File: config.mk
export PLATFORM = ihp-sg13g2
export DESIGN_NAME = password_lock_ctrl_flat
export DESIGN_NICKNAME = d
export VERILOG_FILES = /design/src/rtl/password_pkg.sv /design/src/rtl/password_lock_ctrl_if.sv /design/src/rtl/hold_timer.sv /design/src/rtl/password_lock_ctrl.sv /design/src/flat_wrapper.sv
export SDC_FILE = /design/constraint.sdc
export NUM_CORES = 1
export LEC_CHECK = 0
export BUFFER_PORTS_ARGS = -buffer_cell sg13g2_buf_2
export CAP_MARGIN = 20
export CELL_PAD_IN_SITES_DETAIL_PLACEMENT = 0
export CELL_PAD_IN_SITES_GLOBAL_PLACEMENT = 1
export CORE_AREA = 24 24 141 144
export CTS_CLUSTER_DIAMETER = 150
export DETAILED_ROUTE_END_ITERATION = 8
export DIE_AREA = 0 0 165 168
export PLACE_DENSITY = 0.84
export SYNTH_ARGS = -nofsm -noshare
export SYNTH_HDL_FRONTEND = slang
export SYNTH_HIERARCHICAL = 1
export SYNTH_SLANG_ARGS = --single-unit
File: constraint.sdc
create_clock -name clk -period 2.3 [get_ports clk]
set_input_delay 0.115 -clock clk [delete_from_list [all_inputs] [get_ports clk]]
set_output_delay 0.115 -clock clk [all_outputs]
set_load 0.005 [all_outputs]
File: src/rtl/password_pkg.sv
// Shared definitions for the password lock: state encoding, limits,
// reset password and a BCD validity helper.
package password_pkg;

    localparam int PSWD_W = 16;
    localparam int DIGITS = 4;

    localparam logic [1:0]        MAX_ERRORS        = 2'd3;
    localparam logic [3:0]        DIGIT_MAX         = 4'd9;
    localparam logic [PSWD_W-1:0] DEFAULT_PSWD_INIT = 16'h1234;

    typedef enum logic [2:0] {
        ST_IDLE  = 3'd0,
        ST_ENTRY = 3'd1,
        ST_CHECK = 3'd2,
        ST_OPEN  = 3'd3,
        ST_ALARM = 3'd4,
        ST_EDIT  = 3'd5
    } state_t;

    // True when every nibble of the word is a legal decimal digit.
    function automatic logic bcd_valid(input logic [PSWD_W-1:0] p);
        logic ok;
        ok = 1'b1;
        for (int i = 0; i < DIGITS; i++) begin
            if (p[i*4 +: 4] > DIGIT_MAX) ok = 1'b0;
        end
        return ok;
    endfunction

endpackage

File: src/rtl/password_lock_ctrl_if.sv
// Keypad/admin panel bundle: user and admin entries in, lock status out.
interface password_lock_ctrl_if;
    import password_pkg::*;

    logic              identity;
    logic              edit_switch;
    logic              confirm;
    logic [PSWD_W-1:0] entered_pswd;
    logic [PSWD_W-1:0] new_pswd;
    logic [PSWD_W-1:0] stored_pswd;
    logic [2:0]        state_code;
    logic [1:0]        time_of_error;
    logic              unlock;
    logic              alarm;
    logic              editing;
    logic              clr_entry;

    // Panel side: drives the entries, observes the lock.
    modport master (
        output identity, edit_switch, confirm, entered_pswd, new_pswd,
        input  stored_pswd, state_code, time_of_error, unlock, alarm,
               editing, clr_entry
    );

    // Lock controller side.
    modport slave (
        input  identity, edit_switch, confirm, entered_pswd, new_pswd,
        output stored_pswd, state_code, time_of_error, unlock, alarm,
               editing, clr_entry
    );

endinterface

File: src/rtl/hold_timer.sv
// Unlock hold counter: counts 0..CYCLES-1 while enabled, restarts on load.
module hold_timer #(
    parameter int unsigned CYCLES = 150_000_000
) (
    input  logic clk,
    input  logic rst,
    input  logic load_i,
    input  logic count_i,
    output logic done_o
);

    localparam int unsigned CW = (CYCLES > 1) ? $clog2(CYCLES) : 1;
    localparam logic [CW-1:0] LAST = CW'(CYCLES - 1);

    logic [CW-1:0] cnt_q;
    logic [CW-1:0] cnt_d;

    assign done_o = (cnt_q == LAST);

    // Next count: load restarts at zero, counting stops at the last value.
    always_comb begin
        cnt_d = cnt_q;
        if (load_i) begin
            cnt_d = '0;
        end else if (count_i && !done_o) begin
            cnt_d = cnt_q + 1'b1;
        end
    end

    // Counter register.
    always_ff @(posedge clk or posedge rst) begin
        if (rst) begin
            cnt_q <= '0;
        end else begin
            cnt_q <= cnt_d;
        end
    end

endmodule

File: src/rtl/password_lock_ctrl.sv
// Password door lock controller: user entry/check, timed unlock,
// lockout after repeated failures, and admin password editing.
module password_lock_ctrl
    import password_pkg::*;
#(
    parameter logic [PSWD_W-1:0] DEFAULT_PSWD = DEFAULT_PSWD_INIT,
    parameter int unsigned       OPEN_CYCLES  = 150_000_000
) (
    input logic                 clk,
    input logic                 rst,
    password_lock_ctrl_if.slave bus
);

    state_t            state_q, state_d;
    logic [PSWD_W-1:0] stored_q, stored_d;
    logic [1:0]        err_q, err_d;
    logic              unlock_q, unlock_d;
    logic              alarm_q, alarm_d;
    logic              editing_q, editing_d;
    logic              clr_q, clr_d;

    logic              confirm_q;
    logic              armed_q;
    logic              cedge_q;

    logic              tmr_load;
    logic              tmr_en;
    logic              tmr_done;

    // Failure counter increment that sticks at its maximum.
    function automatic logic [1:0] sat_inc(input logic [1:0] v);
        return (v == MAX_ERRORS) ? MAX_ERRORS : 2'(v + 2'd1);
    endfunction

    // Confirm rising-edge detector; armed_q suppresses a button already
    // held down when reset is released.
    always_ff @(posedge clk or posedge rst) begin
        if (rst) begin
            confirm_q <= 1'b0;
            armed_q   <= 1'b0;
            cedge_q   <= 1'b0;
        end else begin
            confirm_q <= bus.confirm;
            armed_q   <= 1'b1;
            cedge_q   <= armed_q & bus.confirm & ~confirm_q;
        end
    end

    hold_timer #(
        .CYCLES (OPEN_CYCLES)
    ) u_hold_timer (
        .clk     (clk),
        .rst     (rst),
        .load_i  (tmr_load),
        .count_i (tmr_en),
        .done_o  (tmr_done)
    );

    // Next-state and next-output logic.
    always_comb begin
        state_d  = state_q;
        stored_d = stored_q;
        err_d    = err_q;
        clr_d    = 1'b0;

        case (state_q)
            ST_IDLE: begin
                if (!bus.identity && bus.edit_switch) begin
                    state_d = ST_EDIT;
                end else if (bus.identity && cedge_q) begin
                    state_d = ST_ENTRY;
                    clr_d   = 1'b1;
                end
            end
            ST_ENTRY: begin
                // Leaving the user seat takes priority over a pending press.
                if (!bus.identity) begin
                    state_d = ST_IDLE;
                    clr_d   = 1'b1;
                end else if (cedge_q) begin
                    state_d = ST_CHECK;
                end
            end
            ST_CHECK: begin
                if (bus.entered_pswd == stored_q) begin
                    state_d = ST_OPEN;
                    err_d   = 2'd0;
                end else begin
                    err_d = sat_inc(err_q);
                    if (err_d == MAX_ERRORS) begin
                        state_d = ST_ALARM;
                    end else begin
                        state_d = ST_ENTRY;
                        clr_d   = 1'b1;
                    end
                end
            end
            ST_OPEN: begin
                if (tmr_done || cedge_q) begin
                    state_d = ST_IDLE;
                    clr_d   = 1'b1;
                end
            end
            ST_ALARM: begin
                // Only an administrator press clears the lockout.
                if (!bus.identity && cedge_q) begin
                    state_d = ST_IDLE;
                    err_d   = 2'd0;
                end
            end
            ST_EDIT: begin
                if (!bus.edit_switch || bus.identity) begin
                    state_d = ST_IDLE;
                end else if (cedge_q && bcd_valid(bus.new_pswd)) begin
                    stored_d = bus.new_pswd;
                    state_d  = ST_IDLE;
                end
            end
            default: begin
                state_d = ST_IDLE;
            end
        endcase

        unlock_d  = (state_d == ST_OPEN);
        alarm_d   = (state_d == ST_ALARM);
        editing_d = (state_d == ST_EDIT);
        tmr_load  = (state_d == ST_OPEN) && (state_q != ST_OPEN);
        tmr_en    = (state_q == ST_OPEN);
    end

    // State and registered outputs.
    always_ff @(posedge clk or posedge rst) begin
        if (rst) begin
            state_q   <= ST_IDLE;
            stored_q  <= DEFAULT_PSWD;
            err_q     <= 2'd0;
            unlock_q  <= 1'b0;
            alarm_q   <= 1'b0;
            editing_q <= 1'b0;
            clr_q     <= 1'b0;
        end else begin
            state_q   <= state_d;
            stored_q  <= stored_d;
            err_q     <= err_d;
            unlock_q  <= unlock_d;
            alarm_q   <= alarm_d;
            editing_q <= editing_d;
            clr_q     <= clr_d;
        end
    end

    assign bus.stored_pswd   = stored_q;
    assign bus.state_code    = state_q;
    assign bus.time_of_error = err_q;
    assign bus.unlock        = unlock_q;
    assign bus.alarm         = alarm_q;
    assign bus.editing       = editing_q;
    assign bus.clr_entry     = clr_q;

endmodule

File: src/flat_wrapper.sv
// flat-port wrapper written by rule: the top's interface ports become plain ports
module password_lock_ctrl_flat import password_pkg::*;
#(
    parameter logic [PSWD_W-1:0] DEFAULT_PSWD = DEFAULT_PSWD_INIT,
    parameter int unsigned       OPEN_CYCLES  = 150_000_000
)
  (clk, rst, bus_identity, bus_edit_switch, bus_confirm, bus_entered_pswd, bus_new_pswd, bus_stored_pswd, bus_state_code, bus_time_of_error, bus_unlock, bus_alarm, bus_editing, bus_clr_entry);
  password_lock_ctrl_if bus_i ();
  input logic clk;
  input logic rst;
  input wire logic [$bits(bus_i.identity)-1:0] bus_identity;
  input wire logic [$bits(bus_i.edit_switch)-1:0] bus_edit_switch;
  input wire logic [$bits(bus_i.confirm)-1:0] bus_confirm;
  input wire logic [$bits(bus_i.entered_pswd)-1:0] bus_entered_pswd;
  input wire logic [$bits(bus_i.new_pswd)-1:0] bus_new_pswd;
  output wire logic [$bits(bus_i.stored_pswd)-1:0] bus_stored_pswd;
  output wire logic [$bits(bus_i.state_code)-1:0] bus_state_code;
  output wire logic [$bits(bus_i.time_of_error)-1:0] bus_time_of_error;
  output wire logic [$bits(bus_i.unlock)-1:0] bus_unlock;
  output wire logic [$bits(bus_i.alarm)-1:0] bus_alarm;
  output wire logic [$bits(bus_i.editing)-1:0] bus_editing;
  output wire logic [$bits(bus_i.clr_entry)-1:0] bus_clr_entry;
  assign bus_i.identity = bus_identity;
  assign bus_i.edit_switch = bus_edit_switch;
  assign bus_i.confirm = bus_confirm;
  assign bus_i.entered_pswd = bus_entered_pswd;
  assign bus_i.new_pswd = bus_new_pswd;
  assign bus_stored_pswd = bus_i.stored_pswd;
  assign bus_state_code = bus_i.state_code;
  assign bus_time_of_error = bus_i.time_of_error;
  assign bus_unlock = bus_i.unlock;
  assign bus_alarm = bus_i.alarm;
  assign bus_editing = bus_i.editing;
  assign bus_clr_entry = bus_i.clr_entry;
  password_lock_ctrl #(.DEFAULT_PSWD(DEFAULT_PSWD), .OPEN_CYCLES(OPEN_CYCLES)) u_core (.clk(clk), .rst(rst), .bus(bus_i));
endmodule
==> results of run 1 <==
## cell type report
type / instances / area [µm²]
Fill cell: 809 / 7580
Multi-Input combinational cell: 223 / 2400
Tie cell: 1 / 7.26
Clock buffer: 9 / 131
Inverter: 19 / 103
Timing Repair Buffer: 79 / 708
Sequential cell: 56 / 2740
## cell families (layout without fill, tap and decap cells)
logic type / count (synthesis) / in the layout / synth area share (%)
flip-flops: 56 / 56 / 51.3
XOR/XNOR: 34 / 34 / 9.22
AO/OA/AOI/OAI: 33 / 33 / 5.60
buffers and inverters: 28 / 107 / 3.83
other: 1 / 1 / 0.136
AND/OR/NAND/NOR: 141 / 141 / 24.4
multiplexers: 15 / 15 / 5.49
## per-layer routing
metal   vias up  wire length [µm]  global-route usage [%]
Metal1     1250                 -                       -
Metal2     1057              4860                    11.3
Metal3       29              4750                    8.03
Metal4        0               134                       0
Metal5        -                 0                       0
## how the worst max path moves through the flow
stage,endpoint,slack [ns],cells after the start
2_1_floorplan,u_core/u_hold_timer/cnt_q[23],0.72,8
3_3_place_gp,u_core/u_hold_timer/cnt_q[23],0.47,7
3_5_place_dp,u_core/u_hold_timer/cnt_q[23],0.46,7
4_1_cts,u_core/u_hold_timer/cnt_q[23],0.44,7
5_1_grt,u_core/u_hold_timer/cnt_q[23],0.30,7
6_report,u_core/u_hold_timer/cnt_q[23],0.44,7
## flip-flops by register name (all words and copies together) (netlist names), 2 cells and up
register / count
u_core/bus.state_code: 3
u_core/bus.time_of_error: 2
u_core/bus.stored_pswd: 16
u_core/u_hold_timer/cnt_q: 28
## timing repair
item,4_1_cts,5_1_grt
hold buffers,2,0
hold endpoints to repair,2,0
resized for setup,0,0
setup endpoints to repair,0,0
## metrics by stage
step / total power, mW / utilization, %
2_1_floorplan: 1.61 / -
3_3_place_gp: 1.71 / 43.3
3_5_place_dp: 1.72 / 43.3
4_1_cts: 2.06 / 44.5
5_1_grt: 2.13 / 44.5
6_report: 2.05 / 44.5
## report_power, final
| group | total [mW] | switching, mW | internal (mW) |
|---|---|---|---|
| logic | 0.288 | 0.144 | 0.143 |
| clock network | 0.346 | 0.201 | 0.144 |
| registers | 1.41 | 0.0522 | 1.36 |
## cells in the final DEF, fill, tap and decap left out, types with 2 or more instances in the layout
master and count:
nor4_2 2, nand4_1 9, nor4_1 8, inv_1 19, nand3_1 18, dfrbpq_1 56, nor3_1 6, buf_4 9
nand2_1 17, a21oi_1 18, buf_1 13, dlygate4sd3_1 2, and3_1 4, or2_1 5, mux2_1 13, xnor2_1 14
nor2b_1 10, nor3_2 3, nand2b_1 7, and2_1 5, nor2_1 38, xor2_1 20, o21ai_1 15, or3_1 3
buf_2 64
==> impl_results.md, run 1 <==
- Outcome: complete, no violations
- Setup Fix Bufs, Post-CTS: 0
- Max-fanout violation count: 0
- Gpl congestion: 0.546
- Die height: 168 µm
- Routed vias/inst: 6.04
- Worst path max stage delay: 0.30 ns
- Slew HR: 87.7%
- Worst-path cell chain: nand2b_1 > nor2_1 > and4_1 > nand3_1 > nor3_2 > nor2b_1 > mux2_1
- Dpl hpwl: 7800 µm
- I/O pins: 62
- Floorplan row count: 31
- CP required: 2.42 ns
- Total global-route track usage: 4.77%
- CP Capture Type: register
- Core area: 13700 µm²
- Synthesized Nets: 345
- CTS Buf Count: 9
- Die width: 165 µm
- Total power density per cell area: 336 nW/µm²
- Synth cell types: 34
- Yosys top cell by area: dfrbpq_1
- Vias: 2336
- Layout area overhead: 13.8%
- Post-route cell area: 6090 µm²
- Fin. max-slew vios: 0
- Share of cells above drive strength 1: 21.2%
- GRT overflow: 0
- WHS Endpoint: u_core/bus.stored_pswd[4]
- Later-pin clock latency in the skew report: 0.24 ns
- Min-delay src: bus_new_pswd[4]
- Static Leak: 507 nW
- Worst path bufs/invs: 0
- CP startpoint: u_core/bus.state_code[2]
- Final min period: 1.86 ns
- Top cell type's share of synthesized area: 51.3%
- Largest net degree at the start of global routing: 9
- First-pass GRT wire length: 15100 µm
- Die area: 27700 µm²
- Vias in the first global route: 2409
- Hold path depth: 2
- Area contributors post-synth: dfrbpq_1 (51%), xor2_1 (5.4%), nor2_1 (5.2%), mux2_1 (4.4%), xnor2_1 (3.8%)
- Critical path's slowest cell: and4_1
- R2R Path Start: u_core/bus.state_code[2]
- Delay-heaviest family, CP: simple AND/OR/NAND/NOR gates
- Clock tree buffer depth: 2
- Drt initial violations: 133
- DRC violations left: 0
- Sequential area share after synthesis: 51.3%
- Max_cap viols: 0
- Post-synthesis cell count: 308
- TritonCTS clock tree: done
- Most common cell in the netlist: dfrbpq_1
- Max Fclk: 536 MHz
- Critical Path AT: 1.99 ns
- Layout Cells excl Fill: 387
- # diodes: 0
- Setup ws final: 0.436 ns
- Final setup fails: 0
- # Taps: 0
- Synth Warn #: 5
- TritonRoute pass-1 iters: 4
- Final Hold Slack: 0.0113 ns
- Commonest cells in the netlist: dfrbpq_1 (56), nor2_1 (38), xor2_1 (20), inv_1 (19)
- Crit path kind: reg2reg
- Sum Neg Setup Slack: 0 ns
- Worst-path clk slew: 0.05 ns
- R2R depth: 7
- Ys flop type: dfrbpq_1
- Post-synthesis register bit count: 56
- Placed instance count: 376
- Avg WL per Cell: 25.2 µm
- Syn Std Cell Area: 5350 µm²
- Worst flop-to-flop path endpoint: u_core/u_hold_timer/cnt_q[23]
- Sinks on Clock Net: 56
- Final ANT Viol Nets: 0
- Crit-path max FO: 8
- Mean Syn Cell Area: 17.4 µm²
- Clock Skew: 0.00446 ns
- Crit share post-route: 81.1%
- Fin nets: 426
- Area of placed instances: 5920 µm²
- CP Launch Type: register
- Type of the tightest min-delay check: in2reg
- Initial core utilization: 39.1%
- Setup WS pre-CTS: 0.464 ns
- Initial antenna violation count: 0
- R2R setup slack: 0.44 ns
- Root Driver: buf_4
- H-tree levels: 3
- RSZ-0062 raised after global routing: no
- IO Port Bufs: 61
- Worst slew pin tran: 0.308 ns
- Final hold violations: 0
- Maximum vdd drop: 0.00426 V
- Routed wire length: 9740 µm
No activity file was read; power rests on OpenSTA's default activity.
==> inputs of run 2 (changes only) <==
clock period = 1.9 ns   (was 2.3 ns; I/O delays follow)
==> run 2 against run 1 <==
Compared with the run above:
- clock power is 20% higher
- utilization is 0.74 points higher
- global-route usage is 0.21 points higher
- maximum frequency is 17% higher
- power is 21% higher
- final cell count is 2.3% higher
- sequential share of layout area is 0.74 points lower
- register-to-register slack worse by 0.13 ns
- routed wire length is 4.2% higher
- flip-flop and latch count stayed put
- die area stayed put
==> impl_results.md, run 2 (synthesized netlist as in run 1, its figures left out) <==
- Vias: 2357 (was 2336)
- Biggest register: u_core/u_hold_timer/cnt_q (unchanged)
- Vias in the first global route: 2497 (was 2409)
- Clock tree buffer depth: 2 (unchanged)
- R2R Path Start: u_core/bus.stored_pswd[12] (was u_core/bus.state_code[2])
- Register area: 2740 µm² (unchanged)
- Final min period: 1.59 ns (was 1.86 ns)
- Maximum vdd drop: 0.00409 V (was 0.00426 V)
- Max Fclk: 627 MHz (was 536 MHz)
- Max reg flops: 28 (unchanged)
- Area of placed instances: 5990 µm² (was 5920 µm²)
- DRC violations left: 0 (unchanged)
- TritonRoute pass-1 iters: 4 (unchanged)
- Die area: 27700 µm² (unchanged)
- Core area: 13700 µm² (unchanged)
- Avg WL per Cell: 25.6 µm (was 25.2 µm)
- Final ANT Viol Nets: 0 (unchanged)
- CTS Buf Count: 9 (unchanged)
- GRT busiest layer: Metal2 (unchanged)
- Outcome: complete, no violations (unchanged)
- CP Launch Type: register (unchanged)
- RSZ-0062 raised after global routing: no (unchanged)
- Final hold violations: 0 (unchanged)
- Post-route cell area: 6190 µm² (was 6090 µm²)
- Total power density per cell area: 401 nW/µm² (was 336 nW/µm²)
- Worst flop-to-flop path endpoint: u_core/u_hold_timer/cnt_q[22] (was u_core/u_hold_timer/cnt_q[23])
- Die height: 168 µm (unchanged)
- # Taps: 0 (unchanged)
- Max_cap viols: 0 (unchanged)
- Floorplan row count: 31 (unchanged)
- Crit path kind: reg2reg (unchanged)
- CP Capture Type: register (unchanged)
- Fill cell total of the finished layout: 837 (was 809)
- Worst-path cell chain: xnor2_1 > nor4_1 > nand4_1 > or2_1 > inv_1 > buf_2 > nor2b_1 > mux2_1 (was nand2b_1 > nor2_1 > and4_1 > nand3_1 > nor3_2 > nor2b_1 > mux2_1)
- TritonCTS clock tree: done (unchanged)
- GR Util Metal2: 11.5% (was 11.3%)
- Root Driver: buf_4 (unchanged)
- Setup Fix Bufs, Post-CTS: 0 (unchanged)
- Fin. max-slew vios: 0 (unchanged)
- Max-fanout violation count: 0 (unchanged)
- Dpl hpwl: 8250 µm (was 7800 µm)
- GRT overflow: 0 (unchanged)
- H-tree levels: 3 (unchanged)
- Slew HR: 89.1% (was 87.7%)
- Gpl congestion: 0.547 (was 0.546)
- Worst slew pin tran: 0.272 ns (was 0.308 ns)
- Initial antenna violation count: 0 (unchanged)
- GR Util Metal3: 8.52% (was 8.03%)
- Die width: 165 µm (unchanged)
- Crit-path max FO: 8 (unchanged)
- Drt initial violations: 90 (was 133)
- Worst path max stage delay: 0.26 ns (was 0.30 ns)
- Critical path's slowest cell: nor4_1 (was and4_1)
- Fin nets: 435 (was 426)
- Most frequent cells in the layout: buf_2 (65), dfrbpq_1 (56), nor2_1 (38), xor2_1 (20), inv_1 (19) (was buf_2 (64), dfrbpq_1 (56), nor2_1 (38), xor2_1 (20), inv_1 (19))
- Sum Neg Setup Slack: 0 ns (unchanged)
- Total global-route track usage: 4.98% (was 4.77%)
- R2R depth: 8 (was 7)
- Clock Skew: 0.00324 ns (was 0.00446 ns)
- Grt Metal4 use: 0.145% (was 0%)
- Sinks on Clock Net: 56 (unchanged)
- Share of cells above drive strength 1: 21.2% (about the same)
- Later-pin clock latency in the skew report: 0.23 ns (was 0.24 ns)
- Worst-path clk slew: 0.05 ns (about the same)
- CP startpoint: u_core/bus.stored_pswd[12] (was u_core/bus.state_code[2])
- # diodes: 0 (unchanged)
- R2R setup slack: 0.31 ns (was 0.44 ns)
- Routed wire length: 10200 µm (was 9740 µm)
- Critical Path AT: 1.71 ns (was 1.99 ns)
- Largest net degree at the start of global routing: 9 (unchanged)
- Crit share post-route: 83.9% (was 81.1%)
- Layout area overhead: 15.7% (was 13.8%)
- Type of the tightest min-delay check: in2reg (unchanged)
- Routed vias/inst: 5.95 (was 6.04)
- I/O pins: 62 (unchanged)
- Initial core utilization: 39.1% (unchanged)
- Post-CTS resize count: 0 (unchanged)
- IO Port Bufs: 61 (unchanged)
- Area of the multi-input gates: 2400 µm² (unchanged)
- First-pass GRT wire length: 15800 µm (was 15100 µm)
- Final setup fails: 0 (unchanged)
- Static Leak: 494 nW (was 507 nW)
- Commonest non-fill, non-tap cell in the layout: buf_2 (unchanged)
- End of the critical path: u_core/u_hold_timer/cnt_q[22] (was u_core/u_hold_timer/cnt_q[23])
- CP required: 2.02 ns (was 2.42 ns)
-- run 2: worst min path at each step --
stage | from | to | slack [ns] | depth (start not counted)
floorplan | bus_confirm | u_core/confirm_q | 0.13 | 0
global placement | bus_confirm | u_core/confirm_q | 0.20 | 1
detailed placement | bus_confirm | u_core/confirm_q | 0.20 | 1
CTS | bus_new_pswd[5] | u_core/bus.stored_pswd[5] | 0.003 | 2
global route | bus_new_pswd[5] | u_core/bus.stored_pswd[5] | 0.001 | 2
finish | bus_new_pswd[5] | u_core/bus.stored_pswd[5] | 0.01 | 2
-- run 2: through the flow --
step | instances | hold slack [ns] | total power, mW | util [%] | setup WS, ns
final | 396 | 0.0143 | 2.48 | 45.3 | 0.306
after global routing | 396 | 0.00147 | 2.60 | 45.3 | 0.177
after CTS | 396 | 0.00296 | 2.51 | 45.3 | 0.287
after detailed placement | 383 | 0.195 | 2.09 | 43.8 | 0.305
after global placement | 383 | 0.196 | 2.08 | 43.8 | 0.315
after floorplan | 308 | 0.127 | 1.95 | - | 0.317
-- run 2: report_power, final --
part,internal (mW),switching [mW],total [mW]
Combinational,0.180,0.182,0.362
Clock,0.175,0.240,0.416
Sequential,1.65,0.0563,1.70
-- run 2: what timing repair did --
action | 4_1_cts | 5_1_grt
hold buffers | 4 | 0
endpoints found under the setup margin | 0 | 0
endpoints found under the hold margin | 4 | 0
-- run 2: final cells by class --
type | count | share of cell area (%)
sequential | 56 | 44.3
tie | 1 | 0.117
timing repair buffer | 88 | 13.1
multi-input combinational | 223 | 38.7
inverter | 19 | 1.67
clock buffer | 9 | 2.11
-- run 2: metal layers --
metal,vias to the layer above,routed length (µm),share of wire [%]
Metal1,1261,-,-
Metal2,1071,4960,49
Metal3,25,4970,49
Metal4,0,218,2.1
Metal5,-,0,0
-- run 2: worst max-delay path, delay by kind of cell, from the launching register on --
kind / cells / cell delay [ns]
buf+inv: 2 / 0.33
simple gates: 4 / 0.72
mux: 1 / 0.11
xor+xnor: 1 / 0.11
flops: 1 / 0.21
==> inputs of run 3 (changes only) <==
clock period = 1.5 ns   (was 1.9 ns; I/O delays follow)
==> run 3 against run 2 <==
Compared with the run above:
- global-route usage down 0.11 points
- die area stayed put
- via count is 2.6% higher
- first-iteration DRC count grew 20%
- routed wire length decreased by 1.1%
- combinational power grew 31%
- maximum frequency is 15% higher
==> impl_results.md, run 3 (synthesized netlist as in run 1, its figures left out) <==
- H-tree levels: 3 (unchanged)
- Crit share post-route: 92.3% (was 83.9%)
- # diodes: 0 (unchanged)
- Total global-route track usage: 4.86% (was 4.98%)
- Max-fanout violation count: 0 (unchanged)
- Initial core utilization: 39.1% (unchanged)
- WHS Endpoint: u_core/bus.stored_pswd[8] (was u_core/bus.stored_pswd[5])
- First-pass GRT wire length: 15500 µm (was 15800 µm)
- Maximum vdd drop: 0.00788 V (was 0.00409 V)
- Die area: 27700 µm² (unchanged)
- DRC violations left: 0 (unchanged)
- CTS Buf Count: 9 (unchanged)
- Type of the tightest min-delay check: in2reg (unchanged)
- CP Launch Type: register (unchanged)
- Clock tree buffer depth: 2 (unchanged)
- Static Leak: 492 nW (was 494 nW)
- Total power density per cell area: 505 nW/µm² (was 401 nW/µm²)
- Gpl congestion: 0.543 (was 0.547)
- Routed wire length: 10000 µm (was 10200 µm)
- Final setup fails: 0 (unchanged)
- Crit-path max FO: 8 (unchanged)
- Pwr Total: 3.17 mW (was 2.48 mW)
- R2R Path Start: u_core/bus.stored_pswd[12] (unchanged)
- GRT overflow: 0 (unchanged)
- Die width: 165 µm (unchanged)
- Hold path depth: 2 (unchanged)
- Core area: 13700 µm² (unchanged)
- TritonRoute pass-1 iters: 4 (unchanged)
- Outcome: complete, no violations (unchanged)
- Min-delay src: bus_new_pswd[8] (was bus_new_pswd[5])
- Fin util: 46.0% (was 45.3%)
- Crit path kind: reg2reg (unchanged)
- Dpl hpwl: 8060 µm (was 8250 µm)
- R2R depth: 8 (unchanged)
- Die height: 168 µm (unchanged)
- Clock Skew: 0.00524 ns (was 0.00324 ns)
- Fin. max-slew vios: 0 (unchanged)
- Setup ws final: 0.115 ns (was 0.306 ns)
- IO Port Bufs: 61 (unchanged)
- Root Driver: buf_4 (unchanged)
- Critical Path AT: 1.51 ns (was 1.71 ns)
- Sw Ratio: 19.6% (was 19.3%)
- Clock network power share: 16.8% (was 16.7%)
- Avg WL per Cell: 24.8 µm (was 25.6 µm)
- R2R setup slack: 0.12 ns (was 0.31 ns)
- Most frequent cells in the layout: buf_2 (64), dfrbpq_1 (56), nor2_1 (37), buf_1 (25), xor2_1 (20) (was buf_2 (65), dfrbpq_1 (56), nor2_1 (38), xor2_1 (20), inv_1 (19))
- I/O pins: 62 (unchanged)
- Final ANT Viol Nets: 0 (unchanged)
- Final min period: 1.38 ns (was 1.59 ns)
- CP required: 1.62 ns (was 2.02 ns)
- Max reg flops: 28 (unchanged)
- Combinational Power Share: 15.0% (was 14.6%)
- Placed instance count: 390 (was 383)
- Routed vias/inst: 5.97 (was 5.95)
- Biggest register: u_core/u_hold_timer/cnt_q (unchanged)
- CP Capture Type: register (unchanged)
- Worst flop-to-flop path endpoint: u_core/u_hold_timer/cnt_q[24] (was u_core/u_hold_timer/cnt_q[22])
- # Taps: 0 (unchanged)
- Final hold violations: 0 (unchanged)
- Initial antenna violation count: 0 (unchanged)
- Worst-path clk slew: 0.05 ns (about the same)
- Setup WS pre-CTS: 0.0419 ns (was 0.305 ns)
- Layout Cells excl Fill: 405 (was 396)
- Max_cap viols: 0 (unchanged)
- Sinks on Clock Net: 56 (unchanged)
- Fin nets: 444 (was 435)
- RSZ-0062 raised after global routing: no (unchanged)
- Slew HR: 90.2% (was 89.1%)
- Floorplan row count: 31 (unchanged)
- P_sw: 0.621 mW (was 0.479 mW)
- Drt initial violations: 108 (was 90)
- Vias in the first global route: 2477 (was 2497)
- Worst slew pin tran: 0.246 ns (was 0.272 ns)
- Sum Neg Setup Slack: 0 ns (unchanged)
- Later-pin clock latency in the skew report: 0.24 ns (was 0.23 ns)
- TritonCTS clock tree: done (unchanged)
- Vias: 2418 (was 2357)
- Internal power: 2.55 mW (was 2.00 mW)
- Layout area overhead: 17.5% (was 15.7%)
- Largest net degree at the start of global routing: 9 (unchanged)
- Commonest non-fill, non-tap cell in the layout: buf_2 (unchanged)
- Max Fclk: 722 MHz (was 627 MHz)
- Share of power burned in registers: 68.2% (was 68.7%)
- Share of cells above drive strength 1: 21.7% (was 21.2%)
==> run 3: worst max-delay path, cell delays in order, from the launching register on <==
cell and delay [ns]:
dfrbpq_1 0.20, xnor2_1 0.10, nor4_1 0.20, nand4_1 0.20, or2_1 0.16, inv_1 0.05
buf_1 0.16, buf_1 0.14, nor2_1 0.06
==> run 3: worst max-delay path by stage <==
stage	from	to	slack [ns]	cells past startpoint
after floorplan	u_core/bus.state_code[1]	u_core/u_hold_timer/cnt_q[23]	0.007	8
after global placement	u_core/bus.stored_pswd[1]	u_core/u_hold_timer/cnt_q[9]	0.02	8
after detailed placement	u_core/bus.stored_pswd[1]	u_core/u_hold_timer/cnt_q[11]	0.04	8
after CTS	u_core/bus.stored_pswd[1]	u_core/u_hold_timer/cnt_q[16]	0.02	8
after global routing	u_core/bus.stored_pswd[1]	u_core/u_hold_timer/cnt_q[6]	0.006	8
final	u_core/bus.stored_pswd[12]	u_core/u_hold_timer/cnt_q[24]	0.12	8
==> run 3: timing repair <==
action,CTS,global route
setup endpoints to repair,0,25
setup buffers,0,1
hold endpoints to repair,5,0
gates resized for setup,0,4
hold buffers,5,0
==> run 3: power groups by stage <==
stage / Clock (mW) / Sequential (mW) / Combinational (mW)
after global routing: 0.598 / 2.17 / 0.528
after global placement: 0 / 2.19 / 0.453
after floorplan: 0 / 2.17 / 0.293
final: 0.534 / 2.16 / 0.476
after detailed placement: 0 / 2.19 / 0.458
after CTS: 0.546 / 2.16 / 0.470
==> run 3: routing by layer <==
layer	global-route usage [%]	wire length [µm]	part of all wire [%]
Metal3	7.98	4760	47
Metal2	11.8	5150	51
Metal5	0	0	0
Metal4	0.0321	135	1.3
==> run 3: cell type report <==
cell class / instances / area (µm²)
clock buffer: 9 / 131
fill: 822 / 7380
inverter: 19 / 103
multi-input combinational: 223 / 2410
sequential: 56 / 2740
tie: 1 / 7.26
timing repair buffer: 97 / 887
==> run 3: per-stage QoR <==
| stage | hold WS [ns] | area, µm² |
|---|---|---|
| floorplan | 0.107 | 5350 |
| global placement | 0.175 | 6040 |
| detailed placement | 0.176 | 6040 |
| CTS | 0.0221 | 6260 |
| global route | 0.00570 | 6290 |
| finish | 0.0303 | 6290 |
